This run uses the IHP SG13G2 PDK with a modified .lib file. The gates' delay, capacitance and power values were changed, so the results differ from those of the original IHP SG13G2. The other PDK files (.lef, .gds, wire RC) are unchanged.

$ cat config.mk
export PLATFORM = ihp-sg13g2
export DESIGN_NAME = id_ex_stage
export DESIGN_NICKNAME = d
export VERILOG_FILES = /design/src/rtl/id_ex_stage.sv
export SDC_FILE = /design/constraint.sdc
export NUM_CORES = 1
export LEC_CHECK = 0
export ABC_AREA = 1
export BUFFER_PORTS_ARGS = -buffer_cell sg13g2_buf_4
export CAP_MARGIN = 10
export CORE_ASPECT_RATIO = 0.75
export CORE_MARGIN = 18
export CORE_UTILIZATION = 40
export DETAILED_ROUTE_END_ITERATION = 8
export LIB_FILES = /design/modified/sg13g2_stdcell_typ_1p20V_25C.lib
export PLACE_DENSITY = 0.61
export SYNTH_ARGS = -nofsm -noshare
export SYNTH_HDL_FRONTEND = slang
export SYNTH_SLANG_ARGS = --single-unit
export TNS_END_PERCENT = 10
$ cat constraint.sdc
create_clock -name Clk -period 2.9 [get_ports Clk]
set_input_delay 0.87 -clock Clk [delete_from_list [all_inputs] [get_ports Clk]]
set_output_delay 0.87 -clock Clk [all_outputs]
set_load 0.02 [all_outputs]
$ cat src/rtl/id_ex_stage.sv
// id_ex_stage: RV32I decode-to-execute stage.
// Drives register file read addresses, selects operands with write-back bypass,
// builds the sign-extended immediate, detects load-use hazards and registers
// the decoded instruction into the ID/EX pipeline register.
// Ports:
//   Clk, Rst                        clock, synchronous active-low reset
//   if_id_valid/pc/instr            instruction currently in decode
//   rf_read1/2 -> rf_data1/2        register file read addresses / data
//   wb_wen, wb_rd, wb_data          write-back port used for bypass
//   ex_flush                        taken branch/jump in EX, kills decode
//   stall_out                       combinational load-use stall to IF/ID
//   ex_*                            registered ID/EX pipeline fields
module id_ex_stage (
    input  logic        Clk,
    input  logic        Rst,
    input  logic        if_id_valid,
    input  logic [31:0] if_id_pc,
    input  logic [31:0] if_id_instr,
    output logic [4:0]  rf_read1,
    output logic [4:0]  rf_read2,
    input  logic [31:0] rf_data1,
    input  logic [31:0] rf_data2,
    input  logic        wb_wen,
    input  logic [4:0]  wb_rd,
    input  logic [31:0] wb_data,
    input  logic        ex_flush,
    output logic        stall_out,
    output logic        ex_valid,
    output logic [31:0] ex_pc,
    output logic [31:0] ex_rs1_val,
    output logic [31:0] ex_rs2_val,
    output logic [31:0] ex_imm,
    output logic [4:0]  ex_rs1,
    output logic [4:0]  ex_rs2,
    output logic [4:0]  ex_rd,
    output logic [6:0]  ex_opcode,
    output logic [2:0]  ex_funct3,
    output logic        ex_funct7b5,
    output logic        ex_is_load,
    output logic        ex_reg_wen
);

    localparam int unsigned XLEN  = 32;
    localparam int unsigned REG_W = 5;

    localparam logic [6:0] OP_LOAD   = 7'b0000011;
    localparam logic [6:0] OP_IMM    = 7'b0010011;
    localparam logic [6:0] OP_AUIPC  = 7'b0010111;
    localparam logic [6:0] OP_STORE  = 7'b0100011;
    localparam logic [6:0] OP_REG    = 7'b0110011;
    localparam logic [6:0] OP_LUI    = 7'b0110111;
    localparam logic [6:0] OP_BRANCH = 7'b1100011;
    localparam logic [6:0] OP_JALR   = 7'b1100111;
    localparam logic [6:0] OP_JAL    = 7'b1101111;

    typedef enum logic {RUN, BUBBLE} state_t;
    state_t state;

    logic [6:0]       opcode;
    logic [REG_W-1:0] rs1, rs2, rd;
    logic [XLEN-1:0]  imm, rs1_val, rs2_val;
    logic             rs1_used, rs2_used, reg_wen_d, is_load_d, hazard;

    // Field extraction, immediate generation and per-opcode control decode
    always_comb begin
        opcode    = if_id_instr[6:0];
        rd        = if_id_instr[11:7];
        rs1       = if_id_instr[19:15];
        rs2       = if_id_instr[24:20];
        imm       = '0;
        rs1_used  = 1'b1;
        rs2_used  = 1'b0;
        reg_wen_d = 1'b0;
        is_load_d = 1'b0;
        case (opcode)
            OP_LOAD: begin
                imm       = {{20{if_id_instr[31]}}, if_id_instr[31:20]};
                reg_wen_d = 1'b1;
                is_load_d = 1'b1;
            end
            OP_IMM, OP_JALR: begin
                imm       = {{20{if_id_instr[31]}}, if_id_instr[31:20]};
                reg_wen_d = 1'b1;
            end
            OP_STORE: begin
                imm      = {{20{if_id_instr[31]}}, if_id_instr[31:25], if_id_instr[11:7]};
                rs2_used = 1'b1;
            end
            OP_BRANCH: begin
                imm      = {{19{if_id_instr[31]}}, if_id_instr[31], if_id_instr[7],
                            if_id_instr[30:25], if_id_instr[11:8], 1'b0};
                rs2_used = 1'b1;
            end
            OP_REG: begin
                rs2_used  = 1'b1;
                reg_wen_d = 1'b1;
            end
            OP_LUI, OP_AUIPC: begin
                imm       = {if_id_instr[31:12], 12'b0};
                rs1_used  = 1'b0;
                reg_wen_d = 1'b1;
            end
            OP_JAL: begin
                imm       = {{11{if_id_instr[31]}}, if_id_instr[31], if_id_instr[19:12],
                             if_id_instr[20], if_id_instr[30:21], 1'b0};
                rs1_used  = 1'b0;
                reg_wen_d = 1'b1;
            end
            default: ;
        endcase
        // x0 is never written, so it never counts as a destination
        if (rd == '0)
            reg_wen_d = 1'b0;
    end

    // Operand select: x0 reads zero, a same-cycle write-back wins over the RF
    always_comb begin
        if (rs1 == '0)
            rs1_val = '0;
        else if (wb_wen && (wb_rd == rs1))
            rs1_val = wb_data;
        else
            rs1_val = rf_data1;

        if (rs2 == '0)
            rs2_val = '0;
        else if (wb_wen && (wb_rd == rs2))
            rs2_val = wb_data;
        else
            rs2_val = rf_data2;
    end

    assign rf_read1 = rs1;
    assign rf_read2 = rs2;

    // Load in EX whose destination is a source of the instruction in decode
    assign hazard = if_id_valid && ex_valid && ex_is_load && (ex_rd != '0) &&
                    ((rs1_used && (ex_rd == rs1)) || (rs2_used && (ex_rd == rs2)));
    assign stall_out = hazard && !ex_flush;

    // ID/EX register and RUN/BUBBLE tracking; flush beats stall beats load
    always_ff @(posedge Clk) begin
        if (!Rst) begin
            state       <= RUN;
            ex_valid    <= 1'b0;
            ex_pc       <= '0;
            ex_rs1_val  <= '0;
            ex_rs2_val  <= '0;
            ex_imm      <= '0;
            ex_rs1      <= '0;
            ex_rs2      <= '0;
            ex_rd       <= '0;
            ex_opcode   <= '0;
            ex_funct3   <= '0;
            ex_funct7b5 <= 1'b0;
            ex_is_load  <= 1'b0;
            ex_reg_wen  <= 1'b0;
        end else begin
            case (state)
                RUN:     state <= stall_out ? BUBBLE : RUN;
                BUBBLE:  state <= RUN;
                default: state <= RUN;
            endcase
            if (ex_flush || stall_out) begin
                ex_valid   <= 1'b0;
                ex_is_load <= 1'b0;
                ex_reg_wen <= 1'b0;
            end else begin
                ex_valid    <= if_id_valid;
                ex_pc       <= if_id_pc;
                ex_rs1_val  <= rs1_val;
                ex_rs2_val  <= rs2_val;
                ex_imm      <= imm;
                ex_rs1      <= rs1;
                ex_rs2      <= rs2;
                ex_rd       <= rd;
                ex_opcode   <= opcode;
                ex_funct3   <= if_id_instr[14:12];
                ex_funct7b5 <= if_id_instr[30];
                ex_is_load  <= is_load_d && if_id_valid;
                ex_reg_wen  <= reg_wen_d && if_id_valid;
            end
        end
    end

endmodule

$ cat ihp-sg13g2_excerpts/config.mk
# From ihp-sg13g2/config.mk (excerpt)
# The design's config.mk overrides what is set with ?=.
export DONT_USE_CELLS += \
sg13g2_lgcp_1 \
sg13g2_sighold \
sg13g2_slgcp_1 \
sg13g2_dfrbp_2
export MIN_ROUTING_LAYER    ?= Metal2
export MAX_ROUTING_LAYER    ?= Metal5
$ cat ihp-sg13g2_excerpts/tech.lef
# From ihp-sg13g2/lef/sg13g2_tech.lef (excerpt)
LAYER Metal1
  TYPE ROUTING ;
  DIRECTION HORIZONTAL ;
  PITCH 0.42 ;
  WIDTH 0.16 ;
END Metal1
LAYER Metal2
  TYPE ROUTING ;
  DIRECTION VERTICAL ;
  PITCH 0.48 ;
  WIDTH 0.20 ;
END Metal2
LAYER Metal3
  TYPE ROUTING ;
  DIRECTION HORIZONTAL ;
  PITCH 0.42 ;
  WIDTH 0.20 ;
END Metal3
LAYER Metal4
  TYPE ROUTING ;
  DIRECTION VERTICAL ;
  PITCH 0.48 ;
  WIDTH 0.20 ;
END Metal4
LAYER Metal5
  TYPE ROUTING ;
  DIRECTION HORIZONTAL ;
  PITCH 0.42 ;
  WIDTH 0.20 ;
END Metal5
# From ihp-sg13g2/lef/sg13g2_stdcell.lef (excerpt)
SITE CoreSite
  CLASS CORE ;
  SIZE 0.48 BY 3.78 ;
END CoreSite
$ cat ihp-sg13g2_excerpts/setRC.tcl
# From ihp-sg13g2/setRC.tcl (excerpt)
# Resistance in kohm and capacitance in pF, per um of wire. Final timing uses extracted values instead.
set_layer_rc -layer Metal2 -resistance 2.53519E-03 -capacitance 1.69121E-04
set_layer_rc -layer Metal3 -resistance 1.54329E-03 -capacitance 1.82832E-04
set_layer_rc -layer Metal4 -resistance 6.31424E-04 -capacitance 1.66454E-04
set_layer_rc -layer Metal5 -resistance 6.84051E-04 -capacitance 8.57431E-05
set_wire_rc -signal -resistance 2.07259E-03 -capacitance 1.73072E-04
set_wire_rc -clock -resistance 2.48603E-03 -capacitance 1.44812E-04
$ cat ihp-sg13g2_excerpts/modified/cells.lib
/* modified .lib (not the original values) */
/* An excerpt, not the whole library; the values are the modified ones that the flow read. It holds,
   for a selection of cell families, the type with the most instances after synthesis (run 1). It
   also covers part of the worst setup path after layout (run 1). Some of that path's arcs have
   their delay table, with only the index points near the path's slews and loads. The other tables
   are samples, cut to their first index points. Everything else is left out. */
/* /design/modified/sg13g2_stdcell_typ_1p20V_25C.lib (modified) */
library (sg13g2_stdcell_typ_1p20V_25C) {
  delay_model : table_lookup;
  capacitive_load_unit (1,pf);
  leakage_power_unit : "1pW";
  time_unit : "1ns";
  voltage_unit : "1V";
  input_threshold_pct_fall : 50;
  input_threshold_pct_rise : 50;
  nom_voltage : 1.2;
  output_threshold_pct_fall : 50;
  output_threshold_pct_rise : 50;
  slew_lower_threshold_pct_fall : 20;
  slew_lower_threshold_pct_rise : 20;
  slew_upper_threshold_pct_fall : 80;
  slew_upper_threshold_pct_rise : 80;
  power_lut_template (POWER_7x7ds1) {
    variable_1 : input_transition_time;
    variable_2 : total_output_net_capacitance;
  }
  lu_table_template (TIMING_DELAY_7x7ds1) {
    variable_1 : input_net_transition;
    variable_2 : total_output_net_capacitance;
  }
  power_lut_template (passive_POWER_7x1ds1) {
    variable_1 : input_transition_time;
  }
  cell (sg13g2_a21oi_1) {
    area : 9.072;
    cell_leakage_power : 188.887;
    pin (Y) {
      direction : "output";
      function : "!((A1*A2)+B1)";
    }
    pin (A1) {
      direction : "input";
      capacitance : 0.00331531;
    }
    pin (A2) {
      direction : "input";
      capacitance : 0.00335444;
    }
    pin (B1) {
      direction : "input";
      capacitance : 0.00316612;
    }
  }
  cell (sg13g2_a21oi_2) {
    area : 14.5152;
    pin (Y) {
      direction : "output";
      function : "!((A1*A2)+B1)";
      timing () {
        related_pin : "A1";
        timing_sense : negative_unate;
        timing_type : combinational;
        cell_rise (TIMING_DELAY_7x7ds1) {
          index_1 ("0.0186, 0.0966, 0.174");
          index_2 ("0.001, 0.0468");
          values ( \
            "0.0546422, 0.228506", \
            "0.0861413, 0.269943", \
            "0.102707, 0.304667" \
          );
        }
      }
    }
    pin (A1) {
      direction : "input";
      capacitance : 0.00639434;
    }
    pin (A2) {
      direction : "input";
      capacitance : 0.00668831;
    }
    pin (B1) {
      direction : "input";
      capacitance : 0.00620412;
    }
  }
  cell (sg13g2_buf_1) {
    area : 7.2576;
    cell_leakage_power : 157.753;
    pin (X) {
      direction : "output";
      function : "A";
    }
    pin (A) {
      direction : "input";
      capacitance : 0.0026708;
    }
  }
  cell (sg13g2_buf_4) {
    area : 14.5152;
    pin (X) {
      direction : "output";
      function : "A";
      timing () {
        related_pin : "A";
        timing_sense : positive_unate;
        timing_type : combinational;
        cell_rise (TIMING_DELAY_7x7ds1) {
          index_1 ("0.0186, 0.0966, 0.174");
          index_2 ("0.001, 0.0936");
          values ( \
            "0.0864525, 0.178696", \
            "0.137326, 0.231012", \
            "0.173324, 0.270027" \
          );
        }
        cell_fall (TIMING_DELAY_7x7ds1) {
          index_1 ("0.0186, 0.0966");
          index_2 ("0.001, 0.0936");
          values ( \
            "0.0761824, 0.154508", \
            "0.121811, 0.201367" \
          );
        }
      }
    }
    pin (A) {
      direction : "input";
      capacitance : 0.00436854;
    }
  }
  cell (sg13g2_dfrbpq_1) {
    area : 48.9888;
    cell_leakage_power : 1092.5;
    pin (Q) {
      direction : "output";
      function : "IQ";
      timing () {
        related_pin : "CLK";
        timing_sense : non_unate;
        timing_type : rising_edge;
        cell_rise (TIMING_DELAY_7x7ds1) {
          index_1 ("0.0186, 0.0966");
          index_2 ("0.001, 0.0234");
          values ( \
            "0.173506, 0.245927", \
            "0.21521, 0.288269" \
          );
        }
      }
    }
    pin (CLK) {
      direction : "input";
      capacitance : 0.00252041;
      internal_power () {
        rise_power (passive_POWER_7x1ds1) {
          index_1 ("0.0186, 0.0966");
          values ( \
            "0.0159074, 0.0153511" \
          );
        }
      }
    }
    pin (D) {
      direction : "input";
      capacitance : 0.00129185;
    }
    pin (RESET_B) {
      direction : "input";
      capacitance : 0.00462886;
    }
    ff (IQ,IQN) {
      clear : "RESET_B'";
      clocked_on : "CLK";
      next_state : "D";
    }
  }
  cell (sg13g2_inv_1) {
    area : 5.4432;
    cell_leakage_power : 90.0946;
    pin (Y) {
      direction : "output";
      function : "!(A)";
      timing () {
        related_pin : "A";
        timing_sense : negative_unate;
        timing_type : combinational;
        cell_rise (TIMING_DELAY_7x7ds1) {
          index_1 ("0.0186, 0.0966");
          index_2 ("0.001, 0.0234");
          values ( \
            "0.0275567, 0.113762", \
            "0.0533768, 0.170688" \
          );
        }
      }
      internal_power () {
        related_pin : "A";
        rise_power (POWER_7x7ds1) {
          index_1 ("0.0186, 0.0966, 0.174");
          index_2 ("0.001, 0.0234, 0.039");
          values ( \
            "0.00145764, 0.00187443, 0.0018687", \
            "0.0014572, 0.00164242, 0.00171601", \
            "0.00163334, 0.00158894, 0.0016334" \
          );
        }
      }
    }
    pin (A) {
      direction : "input";
      capacitance : 0.00283878;
    }
  }
  cell (sg13g2_nand2_1) {
    area : 7.2576;
    cell_leakage_power : 176.303;
    pin (Y) {
      direction : "output";
      function : "!(A*B)";
      internal_power () {
        related_pin : "B";
        rise_power (POWER_7x7ds1) {
          index_1 ("0.0186, 0.0966");
          index_2 ("0.001, 0.0234, 0.039");
          values ( \
            "0.00262787, 0.00282663, 0.00279338", \
            "0.00242235, 0.00264324, 0.00265024" \
          );
        }
      }
    }
    pin (A) {
      direction : "input";
      capacitance : 0.00343426;
    }
    pin (B) {
      direction : "input";
      capacitance : 0.00354396;
    }
  }
  cell (sg13g2_nand2_2) {
    area : 10.8864;
    pin (Y) {
      direction : "output";
      function : "!(A*B)";
      timing () {
        related_pin : "A";
        timing_sense : negative_unate;
        timing_type : combinational;
        cell_fall (TIMING_DELAY_7x7ds1) {
          index_1 ("0.0186, 0.0966");
          index_2 ("0.001, 0.0468");
          values ( \
            "0.0305349, 0.141336", \
            "0.0535306, 0.186874" \
          );
        }
      }
      timing () {
        related_pin : "B";
        timing_sense : negative_unate;
        timing_type : combinational;
        cell_rise (TIMING_DELAY_7x7ds1) {
          index_1 ("0.0966, 0.174");
          index_2 ("0.001, 0.0468");
          values ( \
            "0.05365, 0.146854", \
            "0.0673193, 0.184851" \
          );
        }
      }
    }
    pin (A) {
      direction : "input";
      capacitance : 0.00665403;
    }
    pin (B) {
      direction : "input";
      capacitance : 0.00679862;
    }
  }
  cell (sg13g2_nand3_1) {
    area : 9.072;
    pin (Y) {
      direction : "output";
      function : "!(A*B*C)";
      timing () {
        related_pin : "B";
        timing_sense : negative_unate;
        timing_type : combinational;
        cell_fall (TIMING_DELAY_7x7ds1) {
          index_1 ("0.0966, 0.174");
          index_2 ("0.001, 0.0234");
          values ( \
            "0.087231, 0.245372", \
            "0.106081, 0.280072" \
          );
        }
      }
    }
    pin (A) {
      direction : "input";
      capacitance : 0.00342693;
    }
    pin (B) {
      direction : "input";
      capacitance : 0.00358129;
    }
    pin (C) {
      direction : "input";
      capacitance : 0.00354521;
    }
  }
  cell (sg13g2_nor2_1) {
    area : 7.2576;
    cell_leakage_power : 167.505;
    pin (Y) {
      direction : "output";
      function : "!(A+B)";
      timing () {
        related_pin : "A";
        timing_sense : negative_unate;
        timing_type : combinational;
        cell_rise (TIMING_DELAY_7x7ds1) {
          index_1 ("0.0186, 0.0966, 0.174");
          index_2 ("0.001, 0.0234, 0.039");
          values ( \
            "0.0528544, 0.217875, 0.330997", \
            "0.0826694, 0.25709, 0.370592", \
            "0.0988697, 0.291307, 0.406257" \
          );
        }
      }
    }
    pin (A) {
      direction : "input";
      capacitance : 0.00364882;
    }
    pin (B) {
      direction : "input";
      capacitance : 0.00350287;
    }
  }
  cell (sg13g2_o21ai_1) {
    area : 9.072;
    cell_leakage_power : 206.423;
    pin (Y) {
      direction : "output";
      function : "!((A1+A2)*B1)";
      timing () {
        related_pin : "A1";
        timing_sense : negative_unate;
        timing_type : combinational;
        cell_rise (TIMING_DELAY_7x7ds1) {
          index_1 ("0.0186, 0.0966, 0.174");
          index_2 ("0.001, 0.0234");
          values ( \
            "0.0608258, 0.203501", \
            "0.086767, 0.232989", \
            "0.103634, 0.258226" \
          );
        }
      }
    }
    pin (A1) {
      direction : "input";
      capacitance : 0.00414701;
    }
    pin (A2) {
      direction : "input";
      capacitance : 0.00410894;
    }
    pin (B1) {
      direction : "input";
      capacitance : 0.00394784;
    }
  }
  cell (sg13g2_tiehi) {
    area : 7.2576;
    cell_leakage_power : 88.2605;
    pin (L_HI) {
      direction : "output";
      function : "1";
    }
  }
  cell (sg13g2_xnor2_1) {
    area : 14.5152;
    cell_leakage_power : 294.098;
    pin (Y) {
      direction : "output";
      function : "!(A^B)";
      timing () {
        related_pin : "A";
        timing_sense : non_unate;
        timing_type : combinational;
        cell_rise (TIMING_DELAY_7x7ds1) {
          index_1 ("0.0186, 0.0966, 0.174");
          index_2 ("0.001, 0.0234, 0.039");
          values ( \
            "0.0582038, 0.199464, 0.295691", \
            "0.0876734, 0.233884, 0.330501", \
            "0.105981, 0.263613, 0.361064" \
          );
        }
      }
    }
    pin (A) {
      direction : "input";
      capacitance : 0.00500339;
    }
    pin (B) {
      direction : "input";
      capacitance : 0.0045286;
    }
  }
}
# results with the modified .lib
==> The excerpt's cells in the synthesized netlist (run 1) <==
{ "synth_cell_usage": {"columns": ["cell_type", "n", "total_area_um2"], "rows": [
  ["nand2_1", 271, 1966.8],
  ["nand3_1", 217, 1968.6],
  ["inv_1", 192, 1045.1],
  ["dfrbpq_1", 157, 7691.2],
  ["nor2_1", 131, 950.7],
  ["a21oi_1", 114, 1034.2],
  ["o21ai_1", 83, 753.0],
  ["buf_1", 78, 566.1],
  ["xnor2_1", 14, 203.2],
  ["nand2_2", 7, 76.2],
  ["buf_4", 2, 29.0],
  ["tiehi", 1, 7.3],
  ["types not in the excerpt (11)", 152, 1950.5],
  ["all cells", 1419, 18242.0]
]} }

==> Worst setup path after layout (run 1), arc by arc <==
Loads are pin plus wire capacitance. Wire resistance can move a delay away from a plain table lookup.
{ "layout_launch": {"path_kind": "in2out", "port_arrival_ns": 0.8700} }
{ "layout_path_arcs": {"columns": ["cell_type", "pins", "edge_in_out", "input_wire_delay_ns", "input_transition_ns", "fanout", "load_cap_pF", "arc_delay_ns"], "rows": [
  ["buf_4", "A to X", "fall to fall", 0.0002, 0.0005, 4, 0.0203, 0.0818],
  ["inv_1", "A to Y", "fall to rise", 0.0004, 0.0352, 4, 0.0166, 0.0979],
  ["nand3_1", "A to Y", "rise to fall", 0.0000, 0.1028, 2, 0.0132, 0.1674],
  ["a21oi_2", "A1 to Y", "fall to rise", 0.0001, 0.1504, 1, 0.0143, 0.1548],
  ["nand3_1", "B to Y", "rise to fall", 0.0003, 0.1181, 1, 0.0083, 0.1457],
  ["nand2_2", "B to Y", "fall to rise", 0.0001, 0.1077, 1, 0.0110, 0.0766],
  ["nand2_2", "A to Y", "rise to fall", 0.0002, 0.0553, 3, 0.0234, 0.1005],
  ["inv_1", "A to Y", "fall to rise", 0.0008, 0.0922, 1, 0.0073, 0.0842],
  ["buf_4", "A to X", "rise to rise", 0.0001, 0.0663, 1, 0.0297, 0.1462]
]} }
{ "layout_capture": {"t_arrival_ns": 1.9279, "required_time_ns": 2.0300, "setup_slack_ns": 0.1021} }

# results with the modified .lib
==> summary.md, run 1 <==
| Metric | Value |
|---|---|
| Synthesized area | `18200 sq um` |
| Ys flop type | `dfrbpq_1` |
| Final cell count without fillers | `2036` |
| Setup tns final | `0 ns` |
| RSZ-0062 raised after global routing | `false` |
| Metal3 routed WL | `24800 um` |
| Ranking of synthesized cells by area | `dfrbpq_1 (42%), nand3_1 (11%), nand2_1 (11%)` |
| HP Class | `flop to flop` |
| Metal2 usage | `25.5%` |
| Area of the multi-input gates | `roughly 8000 sq um` |
| Initial DRT Pass Iterations | `5` |
| Fin. max-slew vios | `0` |
| First-pass GRT wire length | `77800 um` |
| DIE WIDTH | `approximately 280 um` |
| Reg2reg end | `ex_rs2_val[4]` |
| Fmax | `0.357 GHz` |
| Io pins | `338` |
| Largest net degree at the start of global routing | `17` |
| GP Congestion | `0.583` |
| Max cap viols | `0` |
| Die extent in y | `221 um` |
| Crit share post-route | `96.5%` |
| WP data arrival | `1.93 ns` |
| Flops & latches, synth | `157` |
| Failing checks | `max-fanout violations` |
| Post-CTS setup buffers | `0` |
| GR peak layer | `Metal2` |
| R2R setup slack | `0.71 ns` |
| Startpoint Class | `primary input` |
| Status | `complete, but fails checks` |
| Avg Vias per Cell | `just over 5` |
| Worst Setup End Kind | `primary output` |
| CTS tree | `done` |
| Antenna Violating Nets Remaining | `0` |
| Tap cells | `0` |
| Metal4 Usage GRT | `0.141%` |
| Pre-CTS setup slack | `0.0172 ns` |
| Worst R2R Path Depth | `13` |
| Slowest stage cell, crit path | `nand3_1` |
| Category of the most critical setup path | `primary input to primary output` |
| Worst-path fanout max | `4` |
| WL final | `51900 um` |
| CP Data Required Time | `2.03 ns` |
| Metal3 Resource Use GR | `18.8%` |
| Final Core Density | `between 50% and 60%` |
| Starting Density | `40.8%` |
| Slew @ Worst Pin | `0.445 ns` |
| Hold Path Depth | `2` |
| Max-slew headroom | `around 80%` |
| Clock sink count | `about 160` |
| Crit-path cells | `buf_4 > inv_1 > nand3_1 > a21oi_2 > nand3_1 > nand2_2 > nand2_2 > inv_1 > buf_4` |
| Final Hold Fails | `0` |
| Static leakage | `about 2100 nW` |
| Cells after synthesis | `1419` |
| Endpoint, Worst Hold | `ex_opcode[1]` |
| RR Startpoint | `ex_rd[2]` |
| Row count | `48` |
| Pwr/cell area | `around 290 nW/um^2` |
| Initial antenna violation count | `0` |
| Setup ws final | `0.102 ns` |
| Detailed-route wire length per cell | `25.5 um` |
| Most frequent cell after synthesis | `nand2_1` |
| Min-delay src | `ex_opcode[1]` |
| Final worst path period need | `about 2.8 ns` |
| Clock-pin slew on the worst setup and hold paths | `0.03 ns` |
| # diodes | `0` |
| GR Util All Layers | `a little over a tenth` |
| Share of cells above drive strength 1 | `22.2%` |
| Area of the core | `~45000 sq um` |
| Peak VDD IR | `8.52 mV` |
| Metal2 wire length | `26200 um` |
| Sequential cell area fraction in the yosys report | `42.2%` |
| Hold-fix buffers at CTS | `0` |
| Unique masters post-synth | `23` |
| Cell count after placement | `roughly 2000` |
| Synth warnings | `1` |
| Port bufs | `337` |
| Top-area cell type share of the netlist area | `42.2%` |
| P&R area growth vs syn | `41.6%` |
| Routed vias | `10500` |
| Root buffer cell | `buf_8` |
| Max-fanout violation count | `1` |
| # nets final | `2205` |
| Mean Syn Cell Area | `12.9 sq um` |
| Top Family by Delay on Critical Path | `simple AND/OR/NAND/NOR gates` |
| Post-synth top area cell | `dfrbpq_1` |
| Dpl hpwl | `43800 um` |
| Clk buf depth | `3` |
| Crit. Startpoint | `if_id_instr[6]` |
| DR iter-0 viols | `around 550` |
| Crit path largest cell delay | `between 0.15 and 0.2 ns` |
| Most frequent cells after synthesis | `nand2_1 (271), nand3_1 (217), inv_1 (192)` |
| Final setup vio count | `0` |
| H-tree depth | `5` |
| # DRC | `0` |
| Die ar. | `roughly 62000 sq um` |
| Total CTS buffers | `49` |
| Metal4 WL | `between 900 and 1000 um` |
| Fill count | `2614` |
| Register Area | `roughly 7700 sq um` |
| Clk_skew | `0.00917 ns` |
| Number of global-route vias before repair | `11100` |
| Total gr overflow | `0` |
| Worst Path Buf+Inv | `4` |
| Latest clock arrival within the worst-skew pair | `0.51 ns` |
==> state kept, by name, indices dropped and copies added (netlist names), 3 cells and up <==
register,flops
ex_funct3,3
ex_imm,32
ex_opcode,7
ex_pc,32
ex_rd,5
ex_rs1,5
ex_rs1_val,32
ex_rs2,5
ex_rs2_val,32
==> worst reg2reg max path, stage by stage (launching register included) <==
cell	delay (ns)
dfrbpq_1	0.32
xnor2_1	0.16
nand2_1	0.08
nor3_1	0.24
nand2_2	0.10
nand2_2	0.06
nand2_2	0.10
buf_2	0.16
buf_2	0.17
buf_2	0.18
buf_1	0.22
nand3_1	0.09
nand2_1	0.07
nor2b_1	0.09
==> timing repair <==
item,4_1_cts,5_1_grt
gates resized for setup,0,2
setup endpoints to repair,0,1
endpoints found under the hold margin,0,0
==> cell families (layout without fill, tap and decap cells) <==
group,Yosys count,after routing,synth area share [%]
AO/OA/AOI/OAI,197,197,9.80
buffers and inverters,320,781,14.1
other,1,157,0.0398
flip-flops,157,157,42.2
AND/OR/NAND/NOR,728,728,32.6
XOR/XNOR,16,16,1.27
==> area by class of cell <==
cell class / instances / area share, %
clock buffers: 52 / 5.91
repair buffers: 534 / 24.9
tie cells: 157 / 4.41
inverters: 195 / 4.13
multi-input cells: 941 / 30.9
flip-flops and latches: 157 / 29.8
==> stage by stage <==
stage	hold WS, ns	total power, mW	instance area, sq um
after detailed placement	0.341	5.40	24300
after floorplan	0.395	4.98	19400
after global routing	0.371	7.83	25800
final	0.351	7.61	25800
after global placement	0.341	5.39	24300
after CTS	0.353	7.64	25800
==> placed cells by master (no fill, tap or decap), drive strengths merged <==
| master | Yosys | final |
|---|---|---|
| buf | 125 | 586 |
| nand2 | 278 | 278 |
| nand3 | 217 | 217 |
| inv | 195 | 195 |
| dfrbpq | 157 | 157 |
| tiehi | 1 | 157 |
| nor2 | 154 | 154 |
| a21oi | 114 | 114 |
| o21ai | 83 | 83 |
| nand2b | 35 | 35 |
| nor2b | 33 | 33 |
| xnor2 | 14 | 14 |
| nor3 | 7 | 7 |
| nand4 | 3 | 3 |
| xor2 | 2 | 2 |
| nand3b | 1 | 1 |
==> worst max-delay path by stage <==
stage,end,cells after the start
4_1_cts,stall_out,9
5_1_grt,stall_out,9
3_3_place_gp,stall_out,9
3_5_place_dp,ex_rs2_val[4],14
6_report,stall_out,9
2_1_floorplan,stall_out,10
==> layer usage <==
layer	share of wire (%)	vias to the layer above
Metal3	48	146
Metal4	1.8	4
Metal1	-	5645
Metal5	0.081	-
Metal2	50	4691
==> report_power, final <==
part,total (mW),internal [mW],switching [mW]
clock network,2.25,1.44,0.803
logic,0.870,0.393,0.476
registers,4.49,4.43,0.0618
Note: power is estimated with default switching activity, not from simulation.
==> run 2, diff against run 1 <==
- BUFFER_PORTS_ARGS: -buffer_cell sg13g2_buf_4 -> default
- DONT_BUFFER_PORTS: default -> 1
- PLACE_DENSITY: 0.61 -> 0.52
# results with the modified .lib
==> run 2 against run 1 <==
The flow still finishes with violations (max-fanout violations). Maximum frequency about the same. Power down 4.2%. Combinational power down 48%. First-iteration DRC count down 26%. Core utilization down 12 points. Sequential power up 2%. Sequential share of layout area up 7.6 points. Routed wire length down 8.8%. Clock-buffer cell count unchanged. Via count down 13%. Critical path depth down 2. Cell area down 20%. Critical endpoint unchanged. Largest power group unchanged. Highest routed layer is now Metal4.
==> summary.md, run 2 (synthesis results as in run 1) <==
| Metric | Value |
|---|---|
| Status | `complete, but fails checks` |
| Failing checks | `max-fanout violations` |
| Area of the multi-input gates | `about 8000 sq um` |
| H-tree depth | `5` |
| Category of the most critical setup path | `primary input to primary output` |
| Avg Vias per Cell | `5.53` |
| Antenna Violating Nets Remaining | `0` |
| Starting Density | `40.8%` |
| Detailed-route wire length per cell | `between 20 and 30 um` |
| Final Hold Fails | `0` |
| Final worst path period need | `2.80 ns` |
| HP Class | `flop to flop` |
| Crit path largest cell delay | `0.22 ns` |
| Initial DRT Pass Iterations | `5` |
| DIE WIDTH | `~280 um` |
| Peak VDD IR | `5.87 mV` |
| Root buffer cell | `buf_8` |
| Io pins | `338` |
| R2R setup slack | `0.74 ns` |
| Tot Pwr | `7.29 mW` |
| DR iter-0 viols | `roughly 410` |
| GR Util All Layers | `9.91%` |
| Final setup vio count | `0` |
| Worst Path Buf+Inv | `1` |
| Dpl cell area | `19000 sq um` |
| Static leakage | `2500 nW` |
| Final cell count without fillers | `1652` |
| Die extent in y | `221 um` |
| Dpl hpwl | `between 30000 and 40000 um` |
| Clk buf depth | `3` |
| Initial antenna violation count | `0` |
| Hold-fix buffers at CTS | `0` |
| Crit-path cells | `nor2_1 > nand2_2 > a21oi_1 > nand3_1 > nand2_2 > nand2_2 > inv_1` |
| Area of the core | `44700 sq um` |
| Worst Setup End Kind | `primary output` |
| Register Area | `roughly 7700 sq um` |
| Final Core Density | `46.0%` |
| Post-CTS setup buffers | `0` |
| PostCTS Resize Cnt | `0` |
| # nets final | `1821` |
| Max-fanout violation count | `1` |
| WP data arrival | `1.93 ns` |
| Crit share post-route | `96.5%` |
| WL final | `47300 um` |
| Cell mode on critical path | `nand2_2` |
| CP Data Required Time | `just over 2 ns` |
| # DRC | `0` |
| Cell count after placement | `1600` |
| GP Congestion | `about 0.57` |
| # diodes | `0` |
| P&R area growth vs syn | `12.7%` |
| Slew @ Worst Pin | `0.513 ns` |
| Routed vias | `between 9000 and 10000` |
| Fmax | `0.357 GHz` |
| Share of cells above drive strength 1 | `under 10%` |
| Fin. max-slew vios | `0` |
| Fill count | `2846` |
| Port bufs | `0` |
| Tap cells | `0` |
| Total CTS buffers | `49` |
| Clk_skew | `0.00582 ns` |
| Row count | `48` |
| Max cap viols | `0` |
| Latest clock arrival within the worst-skew pair | `0.50 ns` |
| Clock-pin slew on the worst setup and hold paths | `approximately 0.03 ns` |
| Post-layout instance area | `20600 sq um` |
| Max-slew headroom | `between 70% and 80%` |
| Worst-path fanout max | `3` |
| CTS tree | `done` |
| Setup ws final | `0.100 ns` |
| Pwr/cell area | `~350 nW/um^2` |
| RSZ-0062 raised after global routing | `false` |
| Number of global-route vias before repair | `9527` |
| Largest net degree at the start of global routing | `between 150 and 200` |
| Clock sink count | `approximately 160` |
| Commonest non-fill, non-tap cells in the layout | `nand2_1 (271), nand3_1 (217), inv_1 (192)` |
| Slowest stage cell, crit path | `inv_1` |
| Top Family by Delay on Critical Path | `simple AND/OR/NAND/NOR gates` |
| Total gr overflow | `0` |
| First-pass GRT wire length | `roughly 69000 um` |
| Pre-CTS setup slack | `-0.0147 ns` |
| Die ar. | `62400 sq um` |
| Commonest non-fill, non-tap cell in the layout | `nand2_1` |
| Startpoint Class | `primary input` |
[run 2: cell count changes in the layout (fill, tap and decap cells not counted), sizes merged]
cell	change
buf	-384
[run 2: final timing paths]
path                  start            to  cells past startpoint
min reg2reg    ex_opcode[0]  ex_opcode[0]                      2
min            ex_opcode[0]  ex_opcode[0]                      2
max reg2reg        ex_rd[2]      ex_pc[1]                     15
max          if_id_instr[2]     stall_out                      7
[run 2: layout make-up]
class	instances	share of cell area (%)
repair buffers	150	5.72
flip-flops and latches	157	37.4
multi-input cells	941	38.7
clock buffers	52	7.42
tie cells	157	5.54
inverters	195	5.19
[run 2: report_power, final]
group	internal [mW]	total, mW	switching (mW)
registers	4.43	4.60	0.160
clock network	1.44	2.25	0.800
logic	0.182	0.453	0.270
total	6.06	7.29	1.23
[run 2: per-stage QoR]
step	hold slack [ns]	setup TNS, ns
finish	0.428	0
global route	0.446	0
CTS	0.437	0
detailed placement	0.426	-0.0220
global placement	0.423	0
floorplan	0.395	0
[run 2: layer usage]
metal   up-vias  routed length (um)  track usage (%)
Metal1     4865                   -                -
Metal2     4157               23500             22.5
Metal5        -                   0                0
Metal4        0                 652                0
Metal3      114               23200             17.6
[run 2: worst reg2reg max path, stage delays in order, from the launching register on]
cell and delay (ns):
dfrbpq_1 0.35, xnor2_1 0.16, nand2_1 0.08, nor3_1 0.14, buf_1 0.14, nand2_2 0.06
nand2_2 0.04, nand2_2 0.07, buf_4 0.13, buf_4 0.16, buf_2 0.18, buf_1 0.12
buf_1 0.18, nand3_1 0.08, nand2_1 0.07, nor2_1 0.06
==> run 3, diff against run 2 <==
- PLACE_DENSITY: 0.52 -> 0.55
- clock period: 2.9 -> 2.5 ns (I/O delays scaled with it)
# results with the modified .lib
==> run 3 against run 2 <==
The run still ends with max-fanout violations unresolved. Hold slack lost 0.045 ns. Critical path depth grew 1. Setup slack gained 0.043 ns. Non-clock buffer count is 32 higher. Die area did not move. Clock skew up 0.0014 ns. Global-route usage increased by 0.23 points. Sequential power up 16%. Critical path type unchanged. Critical endpoint unchanged.
==> summary.md, run 3 (synthesis results as in run 1) <==
| Metric | Value |
|---|---|
| Setup tns final | `0 ns` |
| Slew @ Worst Pin | `0.311 ns` |
| Max cap viols | `0` |
| # nets final | `1853` |
| RSZ-0062 raised after global routing | `true` |
| H-tree depth | `5` |
| Final Hold Fails | `0` |
| Port bufs | `0` |
| DR iter-0 viols | `406` |
| Clk buf depth | `3` |
| First-pass GRT wire length | `slightly above 70000 um` |
| Avg Vias per Cell | `around 5.6` |
| Fill count | `2815` |
| Peak VDD IR | `~6.5 mV` |
| Die extent in y | `221 um` |
| Initial antenna violation count | `0` |
| Total gr overflow | `0` |
| Row count | `48` |
| Clk_skew | `0.00718 ns` |
| GR Util All Layers | `10.1%` |
| Tap cells | `0` |
| Worst Setup End Kind | `primary output` |
| Number of global-route vias before repair | `9747` |
| WL final | `roughly 48000 um` |
| Initial DRT Pass Iterations | `4` |
| Hold-fix buffers at CTS | `0` |
| HP Class | `primary input to flop` |
| Static leakage | `2450 nW` |
| Detailed-route wire length per cell | `~29 um` |
| Share of cells above drive strength 1 | `under 10%` |
| Antenna Violating Nets Remaining | `0` |
| Commonest non-fill, non-tap cells in the layout | `nand2_1 (271), nand3_1 (217), inv_1 (191)` |
| Clock sink count | `between 150 and 200` |
| Fin. max-slew vios | `0` |
| Max-slew headroom | `roughly 90%` |
| Max-fanout violation count | `1` |
| Tot Pwr | `8.48 mW` |
| Io pins | `338` |
| P&R area growth vs syn | `16.1%` |
| WP data arrival | `1.61 ns` |
| GP Congestion | `~0.57` |
| DIE WIDTH | `283 um` |
| Routed vias | `9416` |
| Category of the most critical setup path | `primary input to primary output` |
| Final worst path period need | `2.36 ns` |
| # DRC | `0` |
| # diodes | `0` |
| Worst hold margin | `around 0.38 ns` |
| Startpoint Class | `primary input` |
| Root buffer cell | `buf_8` |
| Die ar. | `62400 sq um` |
| Commonest non-fill, non-tap cell in the layout | `nand2_1` |
| Worst-path fanout max | `3` |
| Failing checks | `max-fanout violations` |
| Latest clock arrival within the worst-skew pair | `0.50 ns` |
| Final setup vio count | `0` |
| Total CTS buffers | `49` |
| Clock-pin slew on the worst setup and hold paths | `around 0.040 ns` |
| Dpl hpwl | `slightly below 40000 um` |
| Area of the core | `between 40000 and 50000 sq um` |
| CP Data Required Time | `about 1.8 ns` |
| Starting Density | `40.8%` |
| Pwr/cell area | `around 400 nW/um^2` |
| CTS tree | `done` |
| Crit share post-route | `between 90% and 100%` |
| Status | `complete, but fails checks` |
| Fmax | `about 0.42 GHz` |
| Largest net degree at the start of global routing | `approximately 160` |
==> run 3: layer usage <==
| layer | routed length (um) | track usage, % | vias up |
|---|---|---|---|
| Metal3 | 24200 | 18.3 | 159 |
| Metal1 | - | - | 4938 |
| Metal4 | 761 | 0 | 8 |
| Metal5 | 22 | 0 | - |
| Metal2 | 23100 | 22.6 | 4311 |
==> run 3: area by class of cell <==
| class | count | area, sq um | share of cell area [%] |
|---|---|---|---|
| Sequential cell | 157 | 7700 | 36.4 |
| Timing Repair Buffer | 182 | 1760 | 8.31 |
| Tie cell | 157 | 1140 | 5.38 |
| Inverter | 195 | 1070 | 5.06 |
| Clock buffer | 52 | 1530 | 7.21 |
| Multi-Input combinational cell | 941 | 7980 | 37.7 |
==> run 3: where the power goes <==
part,switching (mW),internal [mW]
Sequential,0.184,5.15
Combinational,0.320,0.216
Clock,0.934,1.67
Total,1.44,7.04
==> run 3: critical path, stage by stage <==
cell and delay (ns):
nor2_1 0.08, buf_2 0.12, nand2_2 0.10, a21oi_2 0.14, nand3_1 0.14, nand2_2 0.06
nand2_2 0.13, inv_4 0.09
==> run 3: through the flow <==
stage               area (sq um)  std cells  utilization, %  setup slack (ns)
finish                     21200       1684            47.4             0.143
detailed placement         19600       1631            43.9            -0.263
global route               21200       1684            47.4          -0.00142
global placement           19600       1627            43.8           -0.0616
CTS                        21100       1684            47.3            0.0178
floorplan                  19400       1575               -            0.0381
==> run 3: repair_timing <==
item,CTS,global route
endpoints found under the setup margin,1,7
endpoints found under the hold margin,0,0
resized for setup,3,7
setup buffers,1,0
pin swaps,0,2
==> run 3: worst paths after layout <==
check	start	to	slack [ns]	cells past startpoint
max	if_id_instr[2]	stall_out	0.14	8
min reg2reg	ex_rs1_val[9]	ex_rs1_val[9]	0.43	2
min	Rst	ex_rs2_val[15]	0.38	2
max reg2reg	ex_rd[0]	ex_rs1_val[19]	0.33	14
